`src/rtl/timer_counter_gp_if.sv`:
```
// Control/status bundle between the APB register block and timer_counter_gp.
// Direction-free names; the modports give each side its view.
interface timer_counter_gp_if #(
  parameter int WIDTH = 8,
  parameter int PSC_W = 4
);
  logic             en;
  logic             load;
  logic [WIDTH-1:0] ld_val;
  logic             dw;
  logic [PSC_W-1:0] psc;
  logic             auto_rld;
  logic [WIDTH-1:0] rld_val;
  logic             one_shot;
  logic [WIDTH-1:0] cmp_val;
  logic             irq_clr;
  logic [WIDTH-1:0] cnt_out;
  logic             tick_out;
  logic             ovf_flag;
  logic             cmp_flag;
  logic             done;
  logic             irq;

  modport master (
    output en, load, ld_val, dw, psc, auto_rld, rld_val, one_shot, cmp_val, irq_clr,
    input  cnt_out, tick_out, ovf_flag, cmp_flag, done, irq
  );

  modport slave (
    input  en, load, ld_val, dw, psc, auto_rld, rld_val, one_shot, cmp_val, irq_clr,
    output cnt_out, tick_out, ovf_flag, cmp_flag, done, irq
  );
endinterface

```
`src/rtl/timer_counter_gp.sv`:
```
// General-purpose up/down timer with prescaler tick, auto-reload, one-shot,
// compare match and sticky overflow/compare flags folded into irq.
module timer_counter_gp #(
  parameter int WIDTH = 8,
  parameter int PSC_W = 4
) (
  input logic               pclk,
  input logic               preset,
  timer_counter_gp_if.slave bus
);
  localparam logic [WIDTH-1:0] MAX     = '1;
  localparam logic [WIDTH-1:0] ONE     = WIDTH'(1);
  localparam logic [PSC_W-1:0] PSC_ONE = PSC_W'(1);

  logic [PSC_W-1:0] psc_cnt;
  logic [WIDTH-1:0] cnt_q;
  logic             tick_q;
  logic             ovf_q;
  logic             cmp_q;
  logic             done_q;

  logic             fire;
  logic             at_end;
  logic             term;
  logic             ovf_set;
  logic             cmp_set;
  logic [WIDTH-1:0] cnt_nxt;

  // Count value after one tick. A one-shot run parks on the terminal value,
  // both when stepping onto it and when already sitting there.
  function automatic logic [WIDTH-1:0] next_count(
    input logic [WIDTH-1:0] cur,
    input logic             down,
    input logic             stop,
    input logic             wrap,
    input logic             arld,
    input logic [WIDTH-1:0] rld
  );
    logic [WIDTH-1:0] res;
    if (stop)
      res = down ? '0 : MAX;
    else if (wrap)
      res = arld ? rld : (down ? MAX : '0);
    else
      res = down ? (cur - ONE) : (cur + ONE);
    return res;
  endfunction

  always_comb begin
    fire    = bus.en && !done_q && !bus.load && (psc_cnt >= bus.psc);
    at_end  = bus.dw ? (cnt_q == '0) : (cnt_q == MAX);
    term    = bus.one_shot &&
              (at_end || (bus.dw ? (cnt_q == ONE) : (cnt_q == MAX - ONE)));
    cnt_nxt = next_count(cnt_q, bus.dw, term, at_end, bus.auto_rld, bus.rld_val);
    ovf_set = fire && (term || at_end);
    cmp_set = fire && (cnt_nxt == bus.cmp_val);
  end

  always_ff @(posedge pclk) begin
    if (preset) begin
      cnt_q   <= '0;
      psc_cnt <= '0;
      tick_q  <= 1'b0;
      ovf_q   <= 1'b0;
      cmp_q   <= 1'b0;
      done_q  <= 1'b0;
    end else begin
      if (bus.load) begin
        cnt_q   <= bus.ld_val;
        psc_cnt <= '0;
        tick_q  <= 1'b0;
        done_q  <= 1'b0;
      end else if (!bus.en) begin
        psc_cnt <= '0;
        tick_q  <= 1'b0;
        done_q  <= 1'b0;
      end else if (done_q) begin
        tick_q  <= 1'b0;
      end else if (fire) begin
        cnt_q   <= cnt_nxt;
        psc_cnt <= '0;
        tick_q  <= 1'b1;
        if (term)
          done_q <= 1'b1;
      end else begin
        psc_cnt <= psc_cnt + PSC_ONE;
        tick_q  <= 1'b0;
      end
      // A flag set on the same edge as irq_clr takes precedence over the clear.
      ovf_q <= ovf_set || (ovf_q && !bus.irq_clr);
      cmp_q <= cmp_set || (cmp_q && !bus.irq_clr);
    end
  end

  assign bus.cnt_out  = cnt_q;
  assign bus.tick_out = tick_q;
  assign bus.ovf_flag = ovf_q;
  assign bus.cmp_flag = cmp_q;
  assign bus.done     = done_q;
  assign bus.irq      = ovf_q | cmp_q;
endmodule

```
`src/flat_wrapper.sv`:
```
// flat-port wrapper written by rule: the top's interface ports become plain ports
module timer_counter_gp_flat 
#(
  parameter int WIDTH = 8,
  parameter int PSC_W = 4
)
  (pclk, preset, bus_en, bus_load, bus_ld_val, bus_dw, bus_psc, bus_auto_rld, bus_rld_val, bus_one_shot, bus_cmp_val, bus_irq_clr, bus_cnt_out, bus_tick_out, bus_ovf_flag, bus_cmp_flag, bus_done, bus_irq);
  timer_counter_gp_if #(.WIDTH(WIDTH), .PSC_W(PSC_W)) bus_i ();
  input logic pclk;
  input logic preset;
  input wire logic [$bits(bus_i.en)-1:0] bus_en;
  input wire logic [$bits(bus_i.load)-1:0] bus_load;
  input wire logic [$bits(bus_i.ld_val)-1:0] bus_ld_val;
  input wire logic [$bits(bus_i.dw)-1:0] bus_dw;
  input wire logic [$bits(bus_i.psc)-1:0] bus_psc;
  input wire logic [$bits(bus_i.auto_rld)-1:0] bus_auto_rld;
  input wire logic [$bits(bus_i.rld_val)-1:0] bus_rld_val;
  input wire logic [$bits(bus_i.one_shot)-1:0] bus_one_shot;
  input wire logic [$bits(bus_i.cmp_val)-1:0] bus_cmp_val;
  input wire logic [$bits(bus_i.irq_clr)-1:0] bus_irq_clr;
  output wire logic [$bits(bus_i.cnt_out)-1:0] bus_cnt_out;
  output wire logic [$bits(bus_i.tick_out)-1:0] bus_tick_out;
  output wire logic [$bits(bus_i.ovf_flag)-1:0] bus_ovf_flag;
  output wire logic [$bits(bus_i.cmp_flag)-1:0] bus_cmp_flag;
  output wire logic [$bits(bus_i.done)-1:0] bus_done;
  output wire logic [$bits(bus_i.irq)-1:0] bus_irq;
  assign bus_i.en = bus_en;
  assign bus_i.load = bus_load;
  assign bus_i.ld_val = bus_ld_val;
  assign bus_i.dw = bus_dw;
  assign bus_i.psc = bus_psc;
  assign bus_i.auto_rld = bus_auto_rld;
  assign bus_i.rld_val = bus_rld_val;
  assign bus_i.one_shot = bus_one_shot;
  assign bus_i.cmp_val = bus_cmp_val;
  assign bus_i.irq_clr = bus_irq_clr;
  assign bus_cnt_out = bus_i.cnt_out;
  assign bus_tick_out = bus_i.tick_out;
  assign bus_ovf_flag = bus_i.ovf_flag;
  assign bus_cmp_flag = bus_i.cmp_flag;
  assign bus_done = bus_i.done;
  assign bus_irq = bus_i.irq;
  timer_counter_gp #(.WIDTH(WIDTH), .PSC_W(PSC_W)) u_core (.pclk(pclk), .preset(preset), .bus(bus_i));
endmodule
```
`config.mk`:
```
export PLATFORM = asap7
export DESIGN_NAME = timer_counter_gp_flat
export DESIGN_NICKNAME = d
export VERILOG_FILES = /design/src/rtl/timer_counter_gp_if.sv /design/src/rtl/timer_counter_gp.sv /design/src/flat_wrapper.sv
export SDC_FILE = /design/constraint.sdc
export NUM_CORES = 1
export LEC_CHECK = 0
export ABC_CLOCK_PERIOD_IN_PS = 1220
export BUFFER_PORTS_ARGS = -buffer_cell BUFx2_ASAP7_75t_R
export CORE_ASPECT_RATIO = 1.75
export CORE_UTILIZATION = 58
export CORNER = WC
export CTS_CLUSTER_DIAMETER = 10
export CTS_CLUSTER_SIZE = 30
export DETAILED_ROUTE_END_ITERATION = 10
export HOLD_SLACK_MARGIN = 5.0
export PLACE_DENSITY = 0.87
export SYNTH_ARGS = -nofsm -noshare
export SYNTH_HDL_FRONTEND = slang
export SYNTH_SLANG_ARGS = --single-unit
```
`constraint.sdc`:
```
# times in ps, capacitances in fF
create_clock -name pclk -period 1220 [get_ports pclk]
set_input_delay 61 -clock pclk [delete_from_list [all_inputs] [get_ports pclk]]
set_output_delay 61 -clock pclk [all_outputs]
set_load 3 [all_outputs]
```
==> impl_results.md, run 1 <==
* Outcome: complete, no violations
* CP cell instances: OR4x2 > NOR2x2 > OR2x2 > OAI21x1 > AO221x2 > XOR2x2 > AND4x1 > AO31x2
* Comb power frac at 42.5%
* Critical path required time at 1266 ps
* # DRC at 0
* Crit-path max FO at 11
* CTS buffer count at 3
* Avg Cell Area, Syn at 0.118 um^2
* Largest net degree at the start of global routing at 15
* Clock root cell: BUFx2
* CTS Buffer Depth at 2
* Cell-internal power at 0.0000241 W
* Die area at 70.6 um^2
* Placement Rows at 30
* Number of detailed-route iterations in the first pass at 3
* Max Cap Viol at 0
* Top post-synthesis cells by area: DFFHQNx1, XNOR2x2, NAND2x1
* Initial Util at 60.6%
* Min-delay worst type: primary input to flip-flop
* Leading cell type in the layout, fill and taps excluded: BUFx2
* Worst EP arrival at 638 ps
* First-pass GRT wire length at 797 um
* GPL Wtd Cong at 0.564
* Max IR drop VDD at 0.831 mV
* Cell count after synthesis at 197
* Reg-to-Reg Start: u_core.bus.cnt_out[0]
* Clock power share at 19.7%
* Post-Syn Area at 23.3 um^2
* Time the worst path needs with I/O delays and setup at 592 ps
* # Post-CTS Setup Buffers at 0
* R2r endpoint: u_core.bus.cmp_flag
* GR Layer Usage M3 at 20.5%
* H-tree levels at 1
* Sequential area share after synthesis at 20.0%
* Reg power frac at 37.9%
* CTS tree: done
* Main combinational cell family by area after synthesis: simple AND/OR/NAND/NOR gates
* Vias in the first global route at 1836
* Die width at 6.79 um
* I/O Pins at 49
* Worst setup margin at 628 ps
* Fillers at 231
* Post-CTS Resized at 0
* Cell family with most CP delay: simple AND/OR/NAND/NOR gates
* Post-synthesis net count at 233
* Worst Tran Pin Value at 142 ps
* Clk slew on worst S/H paths at 46 ps
* Antenna diodes at 0
* Vias at 1838
* CP bufs+invs at 0
* Grt M2 use at 15.6%
* Worst setup EP type: flip-flop
* Final worst path period share at 48.5%
* Clock Sink Count at 16
* Max frequency at 1.69 GHz
* Slew headroom at 55.5%
* Hold Path Origin: bus_irq_clr
* Commonest non-fill, non-tap cells in the layout: BUFx2, INVx1, DFFHQNx1
* Leading area contributor after synthesis: DFFHQNx1
* Total GRT Usage at 9.03%
* P_sw at 0.0000114 W
* Compound-gate portion of the synthesized area at 24.4%
* Crit-path slowest cell: DFFHQNx1
* Final setup violation count at 0
* Placed wire-length estimate at 430 um
* Synth-to-Final Area Change at 19.0%
* DR WL/cell at 1.69 um
* Post-synthesis simple-gate area fraction at 34.1%
* Adder-cell area share of the yosys netlist at 1.69%
* Core Box Area at 38.5 um^2
* Reg2Reg Setup Slack at 628 ps
* Hold Vio Cnt, Final at 0
* Chip Height at 10.4 um
* Switching share of power at 31.8%
* Netlist cell types at 39
* M4 usage at 2.26%
* Crit path largest cell delay at 139 ps
* Latest clock arrival within the worst-skew pair at 65 ps
* Hold endpoint: u_core.bus.ovf_flag
* DR vias/cell at 6.17
* YS warnings at 1
* Drt initial violations at 29
* Hold Crit Depth at 3
* WS Path Type: flip-flop to flip-flop
* Synth top area share at 20.0%
* Pwr per Cell Area at 1290 nW/um^2
* Worst Reg-to-Reg Cells at 8
* Post-route ant nets at 0
* Final wirelength at 504 um
* Leakage power at 324 nW
* Setup TNS at 0 ps
* RSZ-0062 raised after global routing: no
* Nets at 275
* Worst Skew at 6.08 ps
* Pins Over Slew Limit at 0
* # port buffers at 48
* Critical path depth at 8
* Layer with the highest usage: M3
* Post-synthesis register bit count at 16
* Share of cells above drive strength 1 at 53.4%
* Cts hold-fix bufs at 0
* CP startpoint kind: flip-flop
* XOR/XNOR share of the synthesized area at 10.4%
* Place WS at 640 ps
* Congestion Overflow GR at 0
## state kept, by name, indices dropped and copies added (netlist names)
signal               count
u_core.bus.cnt_out       8
u_core.psc_cnt           4
u_core.bus.cmp_flag      1
u_core.bus.done          1
u_core.bus.ovf_flag      1
u_core.bus.tick_out      1
## metal layers
metal	wire length, um	part of all wire (%)
M2	149	30
M3	282	56
M4	37	7.3
M5	35	6.9
M6	0	0
M7	0	0
## Yosys cell counts
library cell  instances
OA22x2                1
AO31x2                1
AO21x1                9
OAI21x1               4
AND4x2                2
NAND2x1              15
DFFHQNx1             16
AO21x2                1
AND3x1                4
AND2x2               11
AO221x1               2
INVx1                24
XOR2x1                1
BUFx6f                4
XNOR2x2               9
AND5x1                1
OR2x2                 9
OA31x2                1
OA211x2               9
AOI21x1               4
OR3x1                 9
AO211x2               1
NOR2x2                4
AND4x1                5
AND3x4                1
OR5x1                 2
AND3x2                1
AOI221x1              1
BUFx3                 4
MAJx2                 3
BUFx2                 3
AO221x2               3
NOR2x1                9
XOR2x2                5
OR2x4                 1
OR4x2                 2
OA21x2               10
OR4x1                 3
NAND3x1               2
## power groups by stage
| stage | clock [W] | combinational, W | sequential, W |
|---|---|---|---|
| 6_report | 0.00000704 | 0.0000152 | 0.0000136 |
| 3_5_place_dp | 0 | 0.0000151 | 0.0000140 |
| 3_3_place_gp | 0 | 0.0000150 | 0.0000140 |
| 4_1_cts | 0.00000700 | 0.0000151 | 0.0000135 |
| 5_1_grt | 0.00000736 | 0.0000158 | 0.0000136 |
| 2_1_floorplan | 0 | 0.0000130 | 0.0000135 |
## worst max path at each step
stage / from / to / slack [ps]
after floorplan: u_core.bus.cnt_out[3] / u_core.bus.cmp_flag / 663
after global placement: u_core.bus.cnt_out[2] / u_core.bus.cmp_flag / 647
after detailed placement: u_core.bus.cnt_out[2] / u_core.bus.cmp_flag / 640
after CTS: u_core.bus.cnt_out[2] / u_core.bus.cmp_flag / 633
after global routing: u_core.bus.cnt_out[3] / u_core.bus.cmp_flag / 615
final: u_core.bus.cnt_out[0] / u_core.bus.cmp_flag / 628
## kinds of logic (layout without fill, tap and decap cells)
group | after synthesis | count (layout)
and+or+nand+nor | 81 | 81
xor gates and xnor gates | 15 | 15
DFF | 16 | 16
buffers and inverters | 35 | 76
adders and majority gates | 3 | 3
AOI/OAI and AO/OA | 47 | 47
## worst min-delay path, stage by stage
cell    delay [ps]
BUFx2           20
OA21x2          29
NOR2x1          11
## layout make-up
| cell class | instances | area [um^2] | area share [%] |
|---|---|---|---|
| clock buffers | 4 | 0.335 | 1.21 |
| well taps | 60 | 1.75 | 6.30 |
| repair buffers | 48 | 3.50 | 12.6 |
| inverters | 24 | 1.05 | 3.78 |
| multi-input cells | 146 | 16.5 | 59.3 |
| flip-flops and latches | 16 | 4.67 | 16.8 |
## per-stage QoR
stage	hold slack [ps]	util (%)	cell area [um^2]	std cells	power, W
floorplan	82.3	-	23.3	197	0.0000265
global placement	103	71.3	27.4	294	0.0000290
detailed placement	104	71.3	27.4	294	0.0000291
CTS	30.8	72.1	27.8	298	0.0000357
global route	29.9	72.1	27.8	298	0.0000367
finish	30.2	72.1	27.8	298	0.0000358
No activity file was read; power rests on OpenSTA's default activity.
==> run 2: changes to the inputs <==
--- a/config.mk
+++ b/config.mk
@@ -5,16 +5,16 @@
 export SDC_FILE = /design/constraint.sdc
 export NUM_CORES = 1
 export LEC_CHECK = 0
-export ABC_CLOCK_PERIOD_IN_PS = 1220
+export ABC_CLOCK_PERIOD_IN_PS = 610
 export BUFFER_PORTS_ARGS = -buffer_cell BUFx2_ASAP7_75t_R
 export CORE_ASPECT_RATIO = 1.75
-export CORE_UTILIZATION = 58
+export CORE_UTILIZATION = 54
 export CORNER = WC
 export CTS_CLUSTER_DIAMETER = 10
 export CTS_CLUSTER_SIZE = 30
 export DETAILED_ROUTE_END_ITERATION = 10
 export HOLD_SLACK_MARGIN = 5.0
-export PLACE_DENSITY = 0.87
+export PLACE_DENSITY = 0.82
 export SYNTH_ARGS = -nofsm -noshare
 export SYNTH_HDL_FRONTEND = slang
 export SYNTH_SLANG_ARGS = --single-unit
==> constraint.sdc (replaced) <==
# times in ps, capacitances in fF
create_clock -name pclk -period 610 [get_ports pclk]
set_input_delay 30.5 -clock pclk [delete_from_list [all_inputs] [get_ports pclk]]
set_output_delay 30.5 -clock pclk [all_outputs]
set_load 3 [all_outputs]
==> run 2 against run 1 <==
  * Worst hold slack got worse by 18 ps
  * Register-to-register slack got worse by 590 ps
  * Die area increased by 5.6%
  * Routed wire length increased by 2.4%
  * Power increased by 100%
  * Flip-flop and latch count unchanged
  * Sequential power increased by 94%
  * Critical path depth unchanged
  * Sequential share of layout area decreased by 0.38 points
  * First-iteration DRC count increased by 28%
  * Setup slack got worse by 590 ps
  * Via count increased by 3.0%
  * Highest routed layer unchanged
==> impl_results.md, run 2 (same netlist as run 1, synthesis figures left out) <==
* Outcome: complete, no violations
* DR WL/cell at 1.68 um (-0.94%)
* Die width at 6.97 um (+2.6%)
* Clock root cell: BUFx2
* Min-delay worst type: primary input to flip-flop
* Chip Height at 10.7 um (+2.9%)
* Crit-path max FO at 11 (unchanged)
* Final wirelength at 516 um (+2.4%)
* Worst Reg-to-Reg Cells at 8 (unchanged)
* Placement Rows at 31 (+3.3%)
* Max IR drop VDD at 1.76 mV (+110%)
* CP cell instances: OR5x1 > NOR2x2 > OR2x2 > OAI21x1 > AO221x2 > XOR2x2 > AND4x1 > AO31x2
* Setup TNS at 0 ps (unchanged)
* Commonest non-fill, non-tap cells in the layout: BUFx2, INVx1, DFFHQNx1
* Final Cell Area at 28.4 um^2 (+2.3%)
* Clock Sink Count at 16 (unchanged)
* CP startpoint kind: flip-flop
* Vias at 1893 (+3.0%)
* Placed wire-length estimate at 454 um (+5.6%)
* Core Box Area at 41.1 um^2 (+6.9%)
* Crit path largest cell delay at 112 ps (-27 ps)
* H-tree levels at 1 (unchanged)
* Critical path depth at 8 (unchanged)
* Multi-input logic area at 16.5 um^2 (unchanged)
* Clk slew on worst S/H paths at 46 ps (about the same)
* Hold Path Origin: bus_ld_val[5]
* Slew headroom at 62.3% (+6.8 points)
* # DRC at 0 (unchanged)
* Initial Util at 56.7% (-3.9 points)
* Drt initial violations at 37 (+28%)
* Hold Crit Depth at 4 (+1)
* Hold Vio Cnt, Final at 0 (unchanged)
* Worst EP arrival at 621 ps (-17 ps)
* Post-route ant nets at 0 (unchanged)
* Nets at 283 (+2.9%)
* # port buffers at 48 (unchanged)
* Max reg flops at 8 (unchanged)
* Vias in the first global route at 1946 (+6.0%)
* Largest net degree at the start of global routing at 15 (unchanged)
* Pwr per Cell Area at 2540 nW/um^2 (+97%)
* Worst Setup SP: u_core.bus.cnt_out[2]
* Worst Skew at 5.01 ps (-1.06 ps)
* Worst setup EP type: flip-flop
* Max frequency at 1.74 GHz (+3.2%)
* Synth-to-Final Area Change at 21.7%
* WS Path Type: flip-flop to flip-flop
* Share of cells above drive strength 1 at 54.9% (+1.5 points)
* DR vias/cell at 6.15 (-0.35%)
* Antenna diodes at 0 (unchanged)
* I/O Pins at 49 (unchanged)
* Register area at 4.67 um^2 (unchanged)
* Number of detailed-route iterations in the first pass at 4 (+1)
* CTS buffer count at 3 (unchanged)
* GPL Wtd Cong at 0.547 (-3.1%)
* Pins Over Slew Limit at 0 (unchanged)
* Final worst path period share at 94.0% (+45 points)
* Reg-to-Reg Start: u_core.bus.cnt_out[2]
* CTS tree: done
* Fillers at 260 (+13%)
* Critical path required time at 657 ps (-608 ps)
* Max Cap Viol at 0 (unchanged)
* Worst Tran Pin Value at 121 ps (-21.7 ps)
* Latest clock arrival within the worst-skew pair at 66 ps (about the same)
* CTS Buffer Depth at 2 (unchanged)
* Cell area after placement at 27.9 um^2 (+1.8%)
* Time the worst path needs with I/O delays and setup at 573 ps (-18.4 ps)
* Leading cell type in the layout, fill and taps excluded: BUFx2
* Congestion Overflow GR at 0 (unchanged)
* Final setup violation count at 0 (unchanged)
* First-pass GRT wire length at 849 um (+6.5%)
* RSZ-0062 raised after global routing: no
* Leakage power at 332 nW (+2.7%)
* Crit-path slowest cell: DFFHQNx1
* Cell family with most CP delay: simple AND/OR/NAND/NOR gates
* Total GRT Usage at 8.87% (-0.16 points)
* Die area at 74.5 um^2 (+5.6%)
* CP bufs+invs at 0 (unchanged)
[run 2: cell count changes in the layout (fill, tap and decap cells not counted)]
cell	previous run	this run
BUFx2	51	59
[run 2: tightest hold or removal path, cell delays in order]
cell,delay (ps)
BUFx2,23
NAND2x1,12
OA21x2,26
AOI21x1,13
[run 2: area by class of cell]
class / instances / share of cell area [%]
multi-input cells: 146 / 58.0
repair buffers: 56 / 14.4
flip-flops and latches: 16 / 16.4
inverters: 24 / 3.70
clock buffers: 4 / 1.18
well taps: 62 / 6.37
[run 2: per-layer routing]
layer | vias to the layer above | track usage, % | routed length [um]
M5 | 0 | 3.61 | 26
M2 | 999 | 15.0 | 157
M3 | 89 | 22.1 | 305
M4 | 29 | 1.38 | 26
M7 | - | 0 | 0
M6 | 0 | 0 | 0
M1 | 776 | - | -
[run 2: timing repair]
item	in CTS	in global routing
setup buffers	0	0
endpoints found under the hold margin	2	0
gates resized for setup	0	0
hold buffers	2	0
[run 2: stage by stage]
step                      hold WS, ps   power, W  std cells  util [%]  worst slack (ps)
after global placement           78.0  0.0000583        302      67.9              52.4
after detailed placement         79.1  0.0000586        302      67.9              44.8
final                            12.5  0.0000721        308      69.1              36.5
after floorplan                  51.8  0.0000527        197         -              53.0
after CTS                        12.4  0.0000722        308      69.1              40.1
after global routing             12.5  0.0000741        308      69.1              24.9
[run 2: worst paths after layout]
path	end	slack, ps
worst max-delay path	u_core.bus.cmp_flag	37
worst min-delay path	u_core.bus.cnt_out[5]	12
worst max register to register	u_core.bus.cmp_flag	37
worst min register to register	u_core.psc_cnt[2]	103
[run 2: where the power goes]
part	internal, W	leakage, nW	switching [W]	total [W]
registers	0.0000252	42.2	0.00000113	0.0000264
logic	0.0000172	285	0.0000139	0.0000314
clock network	0.00000627	4.71	0.00000803	0.0000143
==> run 3: changes to the inputs <==
--- a/config.mk
+++ b/config.mk
@@ -13,6 +13,7 @@
 export CTS_CLUSTER_DIAMETER = 10
 export CTS_CLUSTER_SIZE = 30
 export DETAILED_ROUTE_END_ITERATION = 10
+export GPL_ROUTABILITY_DRIVEN = 1
 export HOLD_SLACK_MARGIN = 5.0
 export PLACE_DENSITY = 0.82
 export SYNTH_ARGS = -nofsm -noshare
==> constraint.sdc (replaced) <==
# times in ps, capacitances in fF
create_clock -name pclk -period 610 [get_ports pclk]
set_input_delay 122 -clock pclk [delete_from_list [all_inputs] [get_ports pclk]]
set_output_delay 122 -clock pclk [all_outputs]
set_load 3 [all_outputs]
==> run 3 against run 2 <==
  * Power down 0.83%
  * Clock power about the same
  * Cell count down 0.32%
  * Global-route usage down 0.15 points
==> impl_results.md, run 3 (same netlist as run 1, synthesis figures left out) <==
* Hold Path Origin: bus_irq_clr
* Setup TNS at 0 ps (unchanged)
* Reg-to-Reg Start: u_core.bus.cnt_out[0]
* Hold Crit Depth at 3 (-1)
* Min-delay worst type: primary input to flip-flop
* Synth-to-Final Area Change at 21.5%
* Cts hold-fix bufs at 0 (-2)
* DR vias/cell at 6.01 (-2.2%)
* Leakage power at 333 nW (+0.14%)
* Vias in the first global route at 1961 (+0.77%)
* Congestion Overflow GR at 0 (unchanged)
* Max Cap Viol at 0 (unchanged)
* Drt initial violations at 63 (+70%)
* First-pass GRT wire length at 821 um (-3.3%)
* H-tree levels at 1 (unchanged)
* Latest clock arrival within the worst-skew pair at 65 ps (about the same)
* Layer with the highest usage: M3
* Grt M2 use at 15.0% (-0.055 points)
* Critical path required time at 656 ps (about the same)
* # Post-CTS Setup Buffers at 0 (unchanged)
* Clock root cell: BUFx2
* Vias at 1846 (-2.5%)
* Commonest non-fill, non-tap cells in the layout: BUFx2, INVx1, NAND2x1, DFFHQNx1, AND2x2
* CTS buffer count at 3 (unchanged)
* CTS tree: done
* Largest net degree at the start of global routing at 13 (-2)
* Initial Util at 56.7% (unchanged)
* Max IR drop VDD at 1.58 mV (-10%)
* Nets at 282 (-0.35%)
* Clk slew on worst S/H paths at 44 ps (-2 ps)
* Placement Rows at 31 (unchanged)
* Clock Sink Count at 16 (unchanged)
* Slew headroom at 61.4% (-0.89 points)
* CTS Buffer Depth at 2 (unchanged)
* Worst Skew at 5.01 ps (-0.00254 ps)
* Pwr per Cell Area at 2520 nW/um^2 (-0.63%)
* Hold Vio Cnt, Final at 0 (unchanged)
* Final worst path period share at 95.8% (+1.8 points)
* # DRC at 0 (unchanged)
* Worst Reg-to-Reg Cells at 8 (unchanged)
* M4 usage at 1.49% (+0.11 points)
* GPL Wtd Cong at 0.536 (-1.9%)
* Worst setup EP type: flip-flop
* Total GRT Usage at 8.72% (-0.15 points)
* Number of detailed-route iterations in the first pass at 3 (-1)
* Placed wire-length estimate at 434 um (-4.5%)
* Leading cell type in the layout, fill and taps excluded: BUFx2
* Crit-path max FO at 11 (unchanged)
* WS Path Type: flip-flop to flip-flop
* Core Box Area at 41.1 um^2 (unchanged)
* Die area at 74.5 um^2 (unchanged)
* Antenna diodes at 0 (unchanged)
* Outcome: complete, no violations
* CP startpoint kind: flip-flop
* I/O Pins at 49 (unchanged)
* Max reg flops at 8 (unchanged)
* Final Core Density at 68.9% (-0.14 points)
* Reg2Reg Setup Slack at 26 ps (-11 ps)
* Die width at 6.97 um (unchanged)
* Worst EP arrival at 631 ps (+10 ps)
* Max frequency at 1.71 GHz (-1.9%)
* GR Layer Usage M3 at 20.9% (-1.2 points)
* Hold endpoint: u_core.bus.ovf_flag
* # port buffers at 48 (unchanged)
* Pins Over Slew Limit at 0 (unchanged)
* Time the worst path needs with I/O delays and setup at 584 ps (+11.0 ps)
* RSZ-0062 raised after global routing: no
* DR WL/cell at 1.62 um (-3.4%)
* Post-route ant nets at 0 (unchanged)
* Share of cells above drive strength 1 at 55.1% (+0.22 points)
* Final wirelength at 497 um (-3.7%)
* Final setup violation count at 0 (unchanged)
* R2r endpoint: u_core.bus.cmp_flag
* Worst Tran Pin Value at 123 ps (+2.85 ps)
* Post-CTS Resized at 0 (unchanged)
* Chip Height at 10.7 um (unchanged)
-- run 3: cell count changes in the layout (fill, tap and decap cells not counted) --
| cell | before | now |
|---|---|---|
| DFFHQNx1 | 16 | 15 |
| BUFx2 | 59 | 58 |
| DFFHQNx2 | 0 | 1 |
-- run 3: stage by stage --
step,cell area [um^2],std cells,hold WS (ps),power [W],worst slack (ps)
global placement,28.0,303,101,0.0000583,19.9
floorplan,23.3,197,98.8,0.0000527,40.4
global route,28.3,307,91.1,0.0000738,9.21
finish,28.3,307,92.0,0.0000715,25.5
CTS,28.3,307,91.6,0.0000716,21.3
detailed placement,28.0,303,103,0.0000585,10.2
-- run 3: per-layer routing --
layer  wire length [um]  vias up
M7                    0        -
M6                    0        0
M5                   31        2
M4                   29       30
M3                  284       91
M2                  151      949
M1                    -      774
-- run 3: layout make-up --
| class | count | area (um^2) |
|---|---|---|
| Clock buffer | 4 | 0.335 |
| Fill cell | 256 | 12.8 |
| Inverter | 24 | 1.05 |
| Multi-Input combinational cell | 146 | 16.5 |
| Sequential cell | 16 | 4.68 |
| Tap cell | 62 | 1.81 |
| Timing Repair Buffer | 55 | 4.01 |
-- run 3: worst max-delay path by stage --
stage	start	to
floorplan	bus_dw	u_core.bus.cmp_flag
global placement	bus_dw	u_core.bus.cmp_flag
detailed placement	bus_dw	u_core.bus.cmp_flag
CTS	u_core.bus.cnt_out[2]	u_core.bus.cmp_flag
global route	u_core.bus.cnt_out[0]	u_core.bus.cmp_flag
finish	u_core.bus.cnt_out[0]	u_core.bus.cmp_flag
-- run 3: where the power goes --
group          switching, W  internal, W
logic             0.0000133    0.0000171
clock network    0.00000773   0.00000626
registers        0.00000154    0.0000252
-- run 3: worst max-delay path, stage by stage (launching register included) --
cell and delay [ps]:
DFFHQNx1 133, AND3x1 70, AND3x2 54, OR2x2 48, OAI21x1 52, AO221x2 74
XOR2x2 52, AND4x1 46, AO31x2 33
